## config.mk

```make
export PLATFORM = ihp-sg13g2
export DESIGN_NAME = dashcam_dma_writer
export DESIGN_NICKNAME = d
export VERILOG_FILES = /design/src/rtl/dashcam_dma_writer.sv
export SDC_FILE = /design/constraint.sdc
export NUM_CORES = 1
export LEC_CHECK = 0
export ABC_AREA = 0
export BUFFER_PORTS_ARGS = -buffer_cell sg13g2_buf_4
export CORE_MARGIN = 20
export CORE_UTILIZATION = 32
export DETAILED_ROUTE_END_ITERATION = 8
export PLACE_DENSITY = 0.49
export RECOVER_POWER = 25
export SETUP_SLACK_MARGIN = 0.15
export SYNTH_ARGS = -nofsm -noshare
export SYNTH_HDL_FRONTEND = slang
export SYNTH_HIERARCHICAL = 1
export SYNTH_SLANG_ARGS = --single-unit
```

## constraint.sdc

```tcl
create_clock -name clk -period 2.39 [get_ports clk]
set_input_delay 0.1195 -clock clk [delete_from_list [all_inputs] [get_ports clk]]
set_output_delay 0.1195 -clock clk [all_outputs]
set_load 0.02 [all_outputs]
```

## src/rtl/dashcam_dma_writer.sv

```systemverilog
// Stream-to-memory DMA writer: buffers 32-bit camera words and writes them as single Wishbone classic beats.
// Latency: a word accepted at edge k raises stb from edge k+1 when the FIFO was empty; one beat per ack.
// Backpressure: s_ready_o drops when the FIFO is full, past the programmed length, or outside RUN/WRITE.
// Optional ack/err watchdog built only when DASHCAM_DMA_TIMEOUT_EN is defined.

// Small synchronous FIFO with flush; head word is visible on rd_dat while not empty.
// Latency: a pushed word is readable the cycle after the push edge.
// Backpressure: writes are dropped while full, reads ignored while empty; flush wins over push/pop.
module dashcam_dma_fifo #(
    parameter int W     = 32,
    parameter int DEPTH = 8,
    localparam int AW   = $clog2(DEPTH)
) (
    input  logic          clk,
    input  logic          rst,
    input  logic          flush,
    input  logic          wr_vld,
    input  logic [W-1:0]  wr_dat,
    input  logic          rd_rdy,
    output logic [W-1:0]  rd_dat,
    output logic          full,
    output logic          empty,
    output logic [AW:0]   count
);
    logic [W-1:0]  mem [DEPTH];
    logic [AW-1:0] wr_ptr;
    logic [AW-1:0] rd_ptr;
    logic          wr_ok;
    logic          rd_ok;

    assign full   = (count == (AW+1)'(DEPTH));
    assign empty  = (count == '0);
    assign wr_ok  = wr_vld && !full;
    assign rd_ok  = rd_rdy && !empty;
    assign rd_dat = mem[rd_ptr];

    always_ff @(posedge clk) begin
        if (wr_ok) begin
            mem[wr_ptr] <= wr_dat;
        end
    end

    always_ff @(posedge clk) begin
        if (rst || flush) begin
            wr_ptr <= '0;
            rd_ptr <= '0;
            count  <= '0;
        end else begin
            if (wr_ok) begin
                wr_ptr <= wr_ptr + 1'b1;
            end
            if (rd_ok) begin
                rd_ptr <= rd_ptr + 1'b1;
            end
            case ({wr_ok, rd_ok})
                2'b10:   count <= count + 1'b1;
                2'b01:   count <= count - 1'b1;
                default: count <= count;
            endcase
        end
    end
endmodule

module dashcam_dma_writer #(
    parameter int FIFO_DEPTH  = 8,
    parameter int CNT_W       = 24,
    parameter int ACK_TIMEOUT = 255
) (
    input  logic        clk,
    input  logic        rst,
    input  logic        start_i,
    input  logic        abort_i,
    input  logic [31:0] base_i,
    input  logic [31:0] len_i,
    input  logic [31:0] s_data_i,
    input  logic        s_valid_i,
    output logic        s_ready_o,
    output logic [31:0] wbm_adr_o,
    output logic [31:0] wbm_dat_o,
    output logic [3:0]  wbm_sel_o,
    output logic        wbm_we_o,
    output logic        wbm_stb_o,
    output logic        wbm_cyc_o,
    input  logic        wbm_ack_i,
    input  logic        wbm_err_i,
    output logic [31:0] dma_status_o,
    output logic        done_pulse_o,
    output logic        err_pulse_o
);
    localparam int FAW = $clog2(FIFO_DEPTH);

    typedef enum logic [2:0] {
        S_IDLE,
        S_RUN,
        S_WRITE,
        S_DONE,
        S_FAIL
    } state_t;

    state_t           state;
    state_t           state_next;
    logic [31:0]      addr;
    logic [CNT_W-1:0] words;
    logic [CNT_W-1:0] accepted;
    logic [CNT_W-1:0] written;
    logic [CNT_W-1:0] len_words;
    logic             done_sticky;
    logic             err_sticky;
    logic             abort_sticky;
    logic             timeout_sticky;
    logic             abort_pend;
    logic             do_start;
    logic             do_pop;
    logic             do_abort;
    logic             do_err;
    logic             do_tmo;
    logic             fifo_flush;
    logic             fifo_full;
    logic             fifo_empty;
    logic [FAW:0]     fifo_count;
    logic [31:0]      fifo_head;
    logic             s_hs;
    logic [23:0]      cnt_field;
    logic             unused_bits;

    assign len_words   = len_i[CNT_W+1:2];
    assign unused_bits = ^{base_i[1:0], len_i[1:0], len_i[31:CNT_W+2]};

    assign s_ready_o  = ((state == S_RUN) || (state == S_WRITE)) && !fifo_full && (accepted < words);
    assign s_hs       = s_valid_i && s_ready_o;
    assign fifo_flush = do_abort || (state == S_FAIL);

    dashcam_dma_fifo #(
        .W     (32),
        .DEPTH (FIFO_DEPTH)
    ) u_fifo (
        .clk    (clk),
        .rst    (rst),
        .flush  (fifo_flush),
        .wr_vld (s_hs),
        .wr_dat (s_data_i),
        .rd_rdy (do_pop),
        .rd_dat (fifo_head),
        .full   (fifo_full),
        .empty  (fifo_empty),
        .count  (fifo_count)
    );

`ifdef DASHCAM_DMA_TIMEOUT_EN
    localparam int TMO_W = $clog2(ACK_TIMEOUT + 1);
    logic [TMO_W-1:0] tmo_cnt;

    // Restarts from zero on every entry to WRITE and after every ack.
    always_ff @(posedge clk) begin
        if (rst) begin
            tmo_cnt <= '0;
        end else if (state == S_WRITE && !wbm_ack_i && !wbm_err_i) begin
            tmo_cnt <= tmo_cnt + 1'b1;
        end else begin
            tmo_cnt <= '0;
        end
    end

    always_ff @(posedge clk) begin
        if (rst || do_start) begin
            timeout_sticky <= 1'b0;
        end else if (do_tmo) begin
            timeout_sticky <= 1'b1;
        end
    end
`else
    assign timeout_sticky = 1'b0;
`endif

    always_ff @(posedge clk) begin
        if (rst) begin
            state <= S_IDLE;
        end else begin
            state <= state_next;
        end
    end

    always_comb begin
        state_next = state;
        do_start   = 1'b0;
        do_pop     = 1'b0;
        do_abort   = 1'b0;
        do_err     = 1'b0;
        do_tmo     = 1'b0;
        case (state)
            S_IDLE: begin
                if (start_i && !abort_i) begin
                    do_start   = 1'b1;
                    state_next = (len_words == '0) ? S_DONE : S_RUN;
                end
            end
            S_RUN: begin
                if (abort_i) begin
                    do_abort   = 1'b1;
                    state_next = S_IDLE;
                end else if (!fifo_empty) begin
                    state_next = S_WRITE;
                end
            end
            S_WRITE: begin
                if (wbm_err_i) begin
                    do_err     = 1'b1;
                    state_next = S_FAIL;
                end else if (wbm_ack_i) begin
                    do_pop = 1'b1;
                    // A pending abort closes the transfer even if this was the final beat.
                    if (abort_pend || abort_i) begin
                        do_abort   = 1'b1;
                        state_next = S_IDLE;
                    end else if (written + 1'b1 == words) begin
                        state_next = S_DONE;
                    end else if (fifo_count > (FAW+1)'(1)) begin
                        state_next = S_WRITE;
                    end else begin
                        state_next = S_RUN;
                    end
                end
`ifdef DASHCAM_DMA_TIMEOUT_EN
                else if (tmo_cnt == TMO_W'(ACK_TIMEOUT - 1)) begin
                    do_tmo     = 1'b1;
                    do_err     = 1'b1;
                    state_next = S_FAIL;
                end
`endif
            end
            S_DONE:  state_next = S_IDLE;
            S_FAIL:  state_next = S_IDLE;
            default: state_next = S_IDLE;
        endcase
    end

    always_ff @(posedge clk) begin
        if (rst) begin
            abort_pend <= 1'b0;
        end else if (state == S_WRITE && state_next == S_WRITE) begin
            abort_pend <= abort_pend || abort_i;
        end else begin
            abort_pend <= 1'b0;
        end
    end

    always_ff @(posedge clk) begin
        if (rst) begin
            addr         <= '0;
            words        <= '0;
            accepted     <= '0;
            written      <= '0;
            done_sticky  <= 1'b0;
            err_sticky   <= 1'b0;
            abort_sticky <= 1'b0;
        end else if (do_start) begin
            addr         <= {base_i[31:2], 2'b00};
            words        <= len_words;
            accepted     <= '0;
            written      <= '0;
            done_sticky  <= 1'b0;
            err_sticky   <= 1'b0;
            abort_sticky <= 1'b0;
        end else begin
            if (s_hs) begin
                accepted <= accepted + 1'b1;
            end
            if (do_pop) begin
                addr    <= addr + 32'd4;
                written <= written + 1'b1;
            end
            if (do_err) begin
                err_sticky <= 1'b1;
            end
            if (do_abort) begin
                abort_sticky <= 1'b1;
            end
            if (state == S_DONE) begin
                done_sticky <= 1'b1;
            end
        end
    end

    assign wbm_cyc_o    = (state == S_WRITE);
    assign wbm_stb_o    = wbm_cyc_o;
    assign wbm_we_o     = wbm_cyc_o;
    assign wbm_sel_o    = 4'hF;
    assign wbm_adr_o    = addr;
    assign wbm_dat_o    = fifo_head;
    assign done_pulse_o = (state == S_DONE);
    assign err_pulse_o  = (state == S_FAIL);

    assign cnt_field    = 24'(written);
    assign dma_status_o = {(state != S_IDLE), done_sticky, err_sticky, abort_sticky,
                           timeout_sticky, 3'b000, cnt_field};
endmodule
```

==> qor_table.md, run 1 <==
| Quantity | Reported | Unit |
|---|---|---|
| Portion of netlist area occupied by mux cells | 22.2 | % |
| Setup slack after layout | 0.234 | ns |
| Count of buffers inserted at the top-level ports | 188 | - |
| Maximum number of pins on one net before global-route repair | 9 | - |
| Global placement routability congestion | 0.547 | - |
| First-pass iteration count of the detailed router | 4 | - |
| CTS Buf Count | 57 | - |
| Commonest non-fill, non-tap cell in the layout | tiehi | - |
| Final WL | 69.9 | mm |
| Area growth syn-to-layout | 26.4 | % |
| Routed wl Metal4 | 753 | um |
| Clock-pin slew on the worst setup and hold paths | 0.03 | ns |
| Worst slew pin tran | 0.470 | ns |
| Slowest cell delay on critical path | 0.20 | ns |
| Hold_ws | 0.0494 | ns |
| Highest routing layer actually used | Metal4 | - |
| Total count of max-transition violations in the final report | 0 | - |
| Slowest cell on the critical path | dfrbpq_1 | - |
| Post-detailed-route via-to-cell ratio | 5.58 | - |
| Die area | 138000 | um2 |
| Worst clock skew | 0.00839 | ns |
| Global-route wire length before repair | 105 | mm |
| Worst reg2reg path startpoint | accepted[22] | - |
| Final setup TNS | 0 | ns |
| Hold violation total from the final report | 0 | - |
| Post-Synthesis Cell Area | 35300 | um2 |
| Fraction of final layout cells sized beyond drive strength 1 | 10.8 | % |
| Post-synthesis average cell area | 21.1 | um2 |
| Overall global routing resource usage | 6.48 | % |
| Simple-Gate Fraction of Synth Area | 12.1 | % |
| Summed area of non-filler cells in the final layout | 44600 | um2 |
| Combined flip-flop and latch cell area | 18500 | um2 |
| Synth warnings | 4 | - |
| Most common flop cell mapped by yosys | dfrbpq_1 | - |
| Leakage Power | 4320 | nW |
| Register area share after synthesis | 52.5 | % |
| Post-place setup slack | -0.221 | ns |
| Buffers and inverters on the worst path | 7 | - |
| Post-synthesis compound-gate area fraction | 3.76 | % |
| Cell-by-cell listing of the critical path | xnor2_1 -> nand4_1 -> buf_1 -> nor4_1 -> o21ai_1 -> o21ai_1 -> or3_1 -> inv_2 -> buf_8 -> inv_2 -> a21oi_2 -> nand4_1 -> buf_2 -> buf_4 -> buf_8 -> mux2_1 | - |
| Std-Cell Rows | 87 | - |
| Clock H-tree levels | 3 | - |
| Number of nets with antenna violations after detailed routing | 0 | - |
| Vias post-DR | 13441 | - |
| Yosys top cell by area | dfrbpq_1 | - |
| Combinational family with the most area after synthesis | multiplexers | - |
| Hold path start | base_i[12] | - |
| Initial core utilization | 32.3 | % |
| Endpoints failing setup | 0 | - |
| Placement Cell Area | 40700 | um2 |
| Data arrival time of the worst path | 2.32 | ns |
| Via count of the first global-routing pass | 14537 | - |
| Clock tree from TritonCTS | done | - |
| Number of different library cells in the post-synthesis netlist | 38 | - |
| Clock Path Buffers | 3 | - |
| Final period demand of the worst path | 2.16 | ns |
| Biggest fanout along the worst timing path | 8 | - |
| Amount of wire on Metal3 after detailed routing | 32.4 | mm |
| Ant diodes | 0 | - |
| Skew-Pair Late Insertion Delay | 0.28 | ns |
| Clk sink count | 378 | - |
| Horizontal die dimension | 372 | um |
| Area contributors post-synth | dfrbpq_1, mux2_1, mux4_1 | - |
| Post-detailed-route wirelength per cell | 29.0 | um |
| Largest delay share family, worst path | buffers and inverters | - |
| Max Fclk | 0.464 | GHz |
| Slew HR | 81.2 | % |
| Overflow left after global routing | 0 | - |
| Run status | complete, no violations | - |
| Synth top area share | 52.5 | % |
| Die H | 372 | um |
| Area of the core | 109000 | um2 |
| Max-cap violation count | 0 | - |
| Sum of net half-perimeters after detailed placement | 53.0 | mm |
| Ratio of final minimum period to clock period | 90.2 | % |
| DRC marker count from the first detailed-route iteration | 447 | - |
| Type of element launching the critical path | flop | - |
| Data required, critical path | 2.55 | ns |
| Tap Cells | 0 | - |
| Layout filler cell count | 6466 | - |
| DRC Markers | 0 | - |
| Worst hold path class | input pin to flop | - |
| RSZ-0062 raised after global routing | yes | - |
| Number of synthesized register bits | 378 | - |
| Critical Setup Path Class | flop to flop | - |
| Total area of multi-input combinational cells | 14800 | um2 |
| Number of ports placed on the die boundary | 209 | - |
| PwrDens | 356 | nW/um2 |
| Max-fanout violation count | 0 | - |
| Launching element of the worst setup path | accepted[22] | - |
| Initial antenna violation count | 0 | - |
| CTS root buffer | buf_16 | - |
| Xor and xnor fraction of the mapped netlist area | 3.70 | % |
| Metal2 Routed Length | 36.8 | mm |
| Max VDD drop | 18.7 | mV |
| Most frequent cells in the layout | tiehi, dfrbpq_1, mux2_1 | - |
| Number of cells produced by synthesis | 1672 | - |
| Category of the worst setup path capture point | flop | - |
| NumNets Final | 2512 | - |
## what timing repair did
| action | in CTS | in global routing |
|---|---|---|
| pin swaps | 9 | 12 |
| endpoints found under the setup margin | 243 | 215 |
| setup buffers | 11 | 19 |
| gates resized for setup | 3 | 49 |
| hold buffers | 65 | 5 |
| hold endpoints to repair | 133 | 5 |
## synth_stat cells (6+ instances only)
master,instances
mux4_1,64
xor2_1,34
nor2_1,112
nor3_1,36
or2_1,9
a21o_1,6
mux2_1,297
nand3_1,42
buf_8,19
xnor2_1,56
nand2_1,96
o21ai_1,47
and2_1,20
and4_1,6
buf_2,26
dfrbpq_1,378
nand2b_1,26
and3_1,7
nand3b_1,10
buf_1,132
nand4_1,36
inv_1,48
a21oi_1,67
a221oi_1,11
nor4_1,24
nor2b_1,31
nor4_2,7
## state kept, by name (all words and copies together) (netlist names), 3 cells and up, named ones only
name           count
u_fifo/count       4
u_fifo/mem       256
words             24
u_fifo/rd_ptr      3
state              3
wbm_adr_o         30
cnt_field         24
u_fifo/wr_ptr      3
accepted          24
## through the flow
step           util [%]  std cells  power, mW
6_report           40.9       2408       15.9
5_1_grt            40.9       2408       16.4
4_1_cts            40.9       2384       16.0
3_5_place_dp       37.3       2250       10.5
3_3_place_gp       37.3       2250       10.5
2_1_floorplan         -       2057       9.91
## logic make-up (layout without fill, tap and decap cells)
kind of cell / after synthesis / in the layout
xor+xnor: 90 / 90
simple gates: 475 / 475
mux: 361 / 361
other cells: 3 / 388
buf+inv: 229 / 580
compound gates: 136 / 136
flops: 378 / 378
## metal layers
layer | vias to the layer above | global-route usage, %
Metal3 | 132 | 11.1
Metal1 | 7302 | -
Metal2 | 6007 | 15.2
Metal4 | 0 | 0
Metal5 | - | 0
## cell type report
cell class | count | area share, %
clock buffer | 58 | 5.90
inverter | 48 | 0.594
sequential | 378 | 41.6
timing repair buffer | 474 | 12.5
tie | 388 | 6.32
multi-input combinational | 1062 | 33.2
## worst reg2reg max path, stage delays in order, from the launching register on
cell and delay, ns:
dfrbpq_1 0.20, xnor2_1 0.10, nand4_1 0.16, buf_1 0.11, nor4_1 0.18, o21ai_1 0.17, o21ai_1 0.18, or3_1 0.15
inv_2 0.05, buf_8 0.08, inv_2 0.04, a21oi_2 0.06, nand4_1 0.07, buf_2 0.12, buf_4 0.12, buf_8 0.10
mux2_1 0.16
## where the power goes
group	total, mW	internal [mW]	switching, mW
registers	9.08	8.96	0.114
clock network	5.46	3.53	1.93
logic	1.34	0.735	0.609
## path summary, 6_finish.rpt
check	slack, ns	cells after the start	endpoint
worst max-delay path	0.23	16	u_fifo/mem[7][22]
worst min-delay path	0.05	3	wbm_adr_o[12]
worst max register to register	0.23	16	u_fifo/mem[7][22]
worst min register to register	0.30	2	abort_sticky
No activity file was read; power rests on OpenSTA's default activity.
==> run 2, diff against run 1 <==
Settings changed: HOLD_SLACK_MARGIN set to 0.05.
==> run 2 against run 1 <==
  * Flip-flop and latch count unchanged
  * First-iteration DRC count increased by 3.8%
  * Clock skew about the same
  * Worst setup slack got worse by 0.0032 ns
  * Highest routed layer is now Metal5
==> qor_table.md, run 2 (synthesized netlist as in run 1, its figures left out) <==
| Quantity | Reported | Unit | Delta |
|---|---|---|---|
| Run status | complete, no violations | - |  |
| Initial antenna violation count | 0 | - | unchanged |
| Non-filler instance count after layout | 2426 | - | +0.75% |
| Final setup TNS | 0 | ns | unchanged |
| Cell depth of the worst hold path | 3 | - | unchanged |
| Total count of max-transition violations in the final report | 0 | - | unchanged |
| PwrDens | 354 | nW/um2 | -0.52% |
| DRC Markers | 0 | - | unchanged |
| Max Fclk | 0.463 | GHz | -0.15% |
| Clock H-tree levels | 3 | - | unchanged |
| Overflow left after global routing | 0 | - | unchanged |
| Commonest non-fill, non-tap cell in the layout | tiehi | - |  |
| Layout filler cell count | 6439 | - | -0.42% |
| Post-detailed-route via-to-cell ratio | 5.54 | - | -0.77% |
| Maximum number of pins on one net before global-route repair | 9 | - | unchanged |
| Total area of multi-input combinational cells | 14800 | um2 | unchanged |
| Final WL | 69.9 | mm | about the same |
| NumNets Final | 2530 | - | +0.72% |
| Via count of the first global-routing pass | 14612 | - | +0.52% |
| Clk sink count | 378 | - | unchanged |
| Final Core Density | 41.1 | % | +0.27 points |
| DRC marker count from the first detailed-route iteration | 464 | - | +3.8% |
| Die area | 138000 | um2 | unchanged |
| Initial core utilization | 32.3 | % | unchanged |
| Leakage Power | 4310 | nW | -0.23% |
| Clock tree from TritonCTS | done | - |  |
| CTS Buf Count | 57 | - | unchanged |
| Type of element launching the critical path | flop | - |  |
| Ant diodes | 0 | - | unchanged |
| Global placement routability congestion | 0.547 | - | unchanged |
| Fraction of final layout cells sized beyond drive strength 1 | 10.7 | % | -0.080 points |
| Number of flip-flops under the largest register name | 256 | - | unchanged |
| Worst reg2reg setup slack | 0.23 | ns | about the same |
| Worst min-delay path endpoint | wbm_adr_o[11] | - |  |
| Die H | 372 | um | unchanged |
| Global-route wire length before repair | 105 | mm | +0.19% |
| Number of nets with antenna violations after detailed routing | 0 | - | unchanged |
| Setup slack after layout | 0.231 | ns | -0.00322 ns |
| Most frequent cells in the layout | tiehi, dfrbpq_1, mux2_1 | - |  |
| Skew-Pair Late Insertion Delay | 0.29 | ns | about the same |
| Post-detailed-route wirelength per cell | 28.8 | um | -0.77% |
| Biggest fanout along the worst timing path | 8 | - | unchanged |
| Ratio of final minimum period to clock period | 90.4 | % | +0.13 points |
| Combined flip-flop and latch cell area | 18500 | um2 | unchanged |
| Data required, critical path | 2.55 | ns | about the same |
| Endpoints failing setup | 0 | - | unchanged |
| Max-cap violation count | 0 | - | unchanged |
| Worst reg2reg path startpoint | accepted[22] | - |  |
| Cell Count Post-Placement | 2250 | - | unchanged |
| Worst hold path class | input pin to flop | - |  |
| Vias post-DR | 13437 | - | -0.030% |
| Final period demand of the worst path | 2.16 | ns | +0.00322 ns |
| Area of the core | 109000 | um2 | unchanged |
| Horizontal die dimension | 372 | um | unchanged |
| Worst reg2reg path depth | 16 | - | unchanged |
| Most flop-heavy register | u_fifo/mem | - |  |
| First-pass iteration count of the detailed router | 4 | - | unchanged |
| CTS root buffer | buf_16 | - |  |
| Number of ports placed on the die boundary | 209 | - | unchanged |
| Hold violation total from the final report | 0 | - | unchanged |
| Max-fanout violation count | 0 | - | unchanged |
| Final Power | 15.9 | mW | +0.14% |
| Count of buffers inserted at the top-level ports | 188 | - | unchanged |
| Max VDD drop | 18.8 | mV | +0.46% |
| Sum of net half-perimeters after detailed placement | 53.0 | mm | unchanged |
| Std-Cell Rows | 87 | - | unchanged |
| Worst clock skew | 0.00884 | ns | +0.000450 ns |
| Overall global routing resource usage | 6.48 | % | about the same |
| Clock-pin slew on the worst setup and hold paths | 0.03 | ns | about the same |
| Worst slew pin tran | 0.498 | ns | +0.0280 ns |
| Area growth syn-to-layout | 27.2 | % |  |
| Post-place setup slack | -0.221 | ns | unchanged |
| Tap Cells | 0 | - | unchanged |
| Hold path start | base_i[11] | - |  |
| Category of the worst setup path capture point | flop | - |  |
| Critical Setup Path Class | flop to flop | - |  |
| RSZ-0062 raised after global routing | yes | - |  |
| Clock Path Buffers | 3 | - | unchanged |
| Data arrival time of the worst path | 2.32 | ns | about the same |
| Destination of the worst register-to-register timing path | u_fifo/mem[7][22] | - |  |
| Slew HR | 80.1 | % | -1.1 points |
[run 2: cell types whose count changed in the layout (fill, tap and decap cells not counted)]
cell	previous run	this run
dlygate4sd3_1	70	88
[run 2: worst max-delay path by stage]
stage	from	to	slack [ns]	cells past startpoint
CTS	accepted[18]	u_fifo/mem[7][26]	0.16	16
floorplan	u_fifo/count[1]	u_fifo/mem[1][0]	0.16	16
detailed placement	u_fifo/count[1]	u_fifo/mem[6][31]	-0.22	15
finish	accepted[22]	u_fifo/mem[7][22]	0.23	16
global route	accepted[22]	u_fifo/mem[3][3]	0.04	15
global placement	u_fifo/count[1]	u_fifo/mem[6][31]	-0.22	15
[run 2: per-stage QoR]
| step | hold WS [ns] | cell area [um2] |
|---|---|---|
| 2_1_floorplan | 0.210 | 38100 |
| 6_report | 0.0944 | 44900 |
| 5_1_grt | 0.0632 | 44900 |
| 3_3_place_gp | 0.281 | 40700 |
| 4_1_cts | 0.0511 | 45000 |
| 3_5_place_dp | 0.293 | 40700 |
[run 2: worst max-delay path: stages (launching register included)]
cell,delay (ns)
dfrbpq_1,0.20
xnor2_1,0.10
nand4_1,0.16
buf_1,0.11
nor4_1,0.18
o21ai_1,0.17
o21ai_1,0.18
or3_1,0.15
inv_2,0.05
buf_8,0.08
inv_2,0.04
a21oi_2,0.06
nand4_1,0.07
buf_2,0.12
buf_4,0.12
buf_8,0.10
mux2_1,0.16
[run 2: final cells by class]
cell class | count | area share, %
sequential | 378 | 41.3
clock buffer | 58 | 5.86
multi-input combinational | 1062 | 32.9
inverter | 48 | 0.590
tie | 388 | 6.28
timing repair buffer | 492 | 13.0
[run 2: repair_timing]
action	CTS	global route
hold buffers	88	0
endpoints found under the setup margin	243	215
hold endpoints to repair	312	0
pin swaps	9	12
gates resized for setup	3	49
setup buffers	11	19
[run 2: routing by layer]
metal	track usage, %	wire length, um	share of wire, %	vias up
Metal1	-	-	-	7335
Metal2	15.2	37100	53	5989
Metal3	11.1	32200	46	111
Metal4	0	595	0.85	2
Metal5	0	32	0.046	-
[run 2: power breakdown]
part           switching, mW  internal, mW
sequential             0.113          8.96
combinational          0.613         0.751
clock                   1.93          3.53
total                   2.65          13.2
==> run 3, diff against run 2 <==
Settings changed: CORE_UTILIZATION 32 to 53, PLACE_DENSITY 0.49 to 0.76.
==> run 3 against run 2 <==
  * Worst setup slack better by 0.025 ns
  * Cell count down 1.3%
  * Power down 2.6%
  * Combinational power about the same
  * Fmax up 1.2%
  * Hold slack better by 0.011 ns
  * First-iteration DRC count up 78%
  * Die area down 36%
  * Critical path type unchanged
  * Largest cell class unchanged
  * Clock skew up 0.0033 ns
  * Core utilization up 27 points
==> qor_table.md, run 3 (synthesized netlist as in run 1, its figures left out) <==
| Quantity | Reported | Unit | Delta |
|---|---|---|---|
| Max VDD drop | 4.99 | mV | -73% |
| Max-fanout violation count | 0 | - | unchanged |
| Fraction of final layout cells sized beyond drive strength 1 | 10.6 | % | -0.070 points |
| Overflow left after global routing | 0 | - | unchanged |
| Sum of net half-perimeters after detailed placement | 49.1 | mm | -7.4% |
| DRC Markers | 0 | - | unchanged |
| Maximum number of pins on one net before global-route repair | 9 | - | unchanged |
| Vias post-DR | 13824 | - | +2.9% |
| Run status | complete, no violations | - |  |
| Max-cap violation count | 0 | - | unchanged |
| Skew-Pair Late Insertion Delay | 0.33 | ns | +0.04 ns |
| Most frequent cells in the layout | tiehi, dfrbpq_1, mux2_1 | - |  |
| Data required, critical path | 2.60 | ns | +0.05 ns |
| Leakage Power | 1640 | nW | -62% |
| Global-route wire length before repair | 102 | mm | -2.5% |
| PwrDens | 350 | nW/um2 | -1.3% |
| Worst hold path class | input pin to flop | - |  |
| Max Fclk | 0.468 | GHz | +1.2% |
| Final WL | 66.5 | mm | -4.8% |
| Area of the core | 65300 | um2 | -40% |
| Proportion of power drawn by combinational gates | 8.9 | % | +0.3 points |
| Initial antenna violation count | 0 | - | unchanged |
| Ratio of final minimum period to clock period | 89.3 | % | -1.0 points |
| Placement Cell Area | 40400 | um2 | -0.82% |
| Horizontal die dimension | 298 | um | -20% |
| Category of the worst setup path capture point | flop | - |  |
| Endpoints failing setup | 0 | - | unchanged |
| Ant diodes | 0 | - | unchanged |
| Via count of the first global-routing pass | 14633 | - | +0.14% |
| Final period demand of the worst path | 2.13 | ns | -0.0248 ns |
| Clock-pin slew on the worst setup and hold paths | 0.03 | ns | about the same |
| Initial core utilization | 54.0 | % | +22 points |
| Post-detailed-route wirelength per cell | 27.8 | um | -3.6% |
| RSZ-0062 raised after global routing | yes | - |  |
| Die area | 88800 | um2 | -36% |
| CTS root buffer | buf_8 | - |  |
| Data arrival time of the worst path | 2.34 | ns | +0.02 ns |
| Slew HR | 83.3 | % | +3.1 points |
| Die H | 298 | um | -20% |
| Clock Path Buffers | 3 | - | unchanged |
| Internal power contribution | 13.0 | mW | -2.2% |
| Setup slack after layout | 0.255 | ns | +0.0248 ns |
| Area growth syn-to-layout | 25.5 | % |  |
| Clk sink count | 378 | - | unchanged |
| Portion of total power attributed to sequential cells | 58.7 | % | +1.6 points |
| Final setup TNS | 0 | ns | unchanged |
| Biggest fanout along the worst timing path | 6 | - | -2 |
| Overall global routing resource usage | 9.58 | % | +3.1 points |
| Final Power | 15.5 | mW | -2.6% |
| Number of nets with antenna violations after detailed routing | 0 | - | unchanged |
| Number of flip-flops under the largest register name | 256 | - | unchanged |
| Tap Cells | 0 | - | unchanged |
| Hold violation total from the final report | 0 | - | unchanged |
| Switching Fraction | 16.3 | % | -0.39 points |
| Switching pwr | 2.52 | mW | -4.9% |
| Clock H-tree levels | 3 | - | unchanged |
| Critical Setup Path Class | flop to flop | - |  |
| NumNets Final | 2499 | - | -1.2% |
| Std-Cell Rows | 67 | - | -23% |
| Global placement routability congestion | 0.554 | - | +1.2% |
| Number of ports placed on the die boundary | 209 | - | unchanged |
| First-pass iteration count of the detailed router | 5 | - | +1 |
| Worst clock skew | 0.0121 | ns | +0.00328 ns |
| Clock tree from TritonCTS | done | - |  |
| Type of element launching the critical path | flop | - |  |
| Clock Power Share | 32.4 | % | -1.9 points |
| Commonest non-fill, non-tap cell in the layout | tiehi | - |  |
| CTS Buf Count | 57 | - | unchanged |
| Total count of max-transition violations in the final report | 0 | - | unchanged |
| Post-detailed-route via-to-cell ratio | 5.77 | - | +4.2% |
| Summed area of non-filler cells in the final layout | 44300 | um2 | -1.3% |
| DRC marker count from the first detailed-route iteration | 824 | - | +78% |
| Hold_ws | 0.106 | ns | +0.0112 ns |
| Most flop-heavy register | u_fifo/mem | - |  |
| Post-place setup slack | -0.158 | ns | +0.0634 ns |
| Count of buffers inserted at the top-level ports | 188 | - | unchanged |
| Worst slew pin tran | 0.419 | ns | -0.0787 ns |
==> run 3: cell count changes in the layout (fill, tap and decap cells not counted), moves of 2 or more <==
| cell | delta |
|---|---|
| buf_1 | -27 |
| buf_16 | -11 |
| buf_2 | +4 |
| buf_8 | +2 |
==> run 3: through the flow <==
step	std cells	util, %
after floorplan	2057	-
final	2395	67.8
after CTS	2367	67.9
after global routing	2395	67.8
after detailed placement	2212	61.8
after global placement	2212	61.8
==> run 3: worst paths after layout <==
check                                   endpoint  cells after the start  slack [ns]          from
worst max-delay path            u_fifo/mem[7][8]                     15        0.26  accepted[22]
worst min-delay path            u_fifo/rd_ptr[0]                      3        0.11           rst
worst max register to register  u_fifo/mem[7][8]                     15        0.26  accepted[22]
worst min register to register        err_sticky                      2        0.29    err_sticky
==> run 3: critical path: stages, from the launching register on <==
cell and delay (ns):
dfrbpq_1 0.22, xnor2_1 0.12, nand4_1 0.19, nor4_1 0.19, o21ai_1 0.14, buf_1 0.10, o21ai_1 0.12, or3_1 0.14
inv_2 0.05, inv_1 0.05, a21oi_2 0.05, buf_2 0.11, nand4_1 0.08, buf_4 0.13, buf_4 0.13, mux2_1 0.18
==> run 3: final cells by class <==
class                           instances  area (um2)
Clock buffer                           58        2430
Fill cell                            2850       21000
Inverter                               48         263
Multi-Input combinational cell       1062       14800
Sequential cell                       378       18500
Tie cell                              388        2820
Timing Repair Buffer                  461        5450
==> run 3: timing repair <==
item,in CTS,in global routing
endpoints found under the setup margin,121,221
setup buffers,9,28
resized for setup,4,37
pin swaps,4,14
endpoints found under the hold margin,314,0
hold buffers,88,0
==> run 3: power by group through the flow <==
stage | registers (mW) | clock network [mW] | logic [mW]
2_1_floorplan | 9.12 | 0 | 0.788
3_3_place_gp | 9.14 | 0 | 1.28
3_5_place_dp | 9.16 | 0 | 1.30
4_1_cts | 9.08 | 5.08 | 1.41
5_1_grt | 9.10 | 5.29 | 1.49
6_report | 9.08 | 5.02 | 1.38
==> run 3: routing by layer <==
| layer | routed length [um] | share of wire [%] | track usage (%) |
|---|---|---|---|
| Metal3 | 28300 | 43 | 14.7 |
| Metal5 | 16 | 0.024 | 0 |
| Metal4 | 1900 | 2.8 | 0.202 |
| Metal2 | 36300 | 55 | 24.5 |
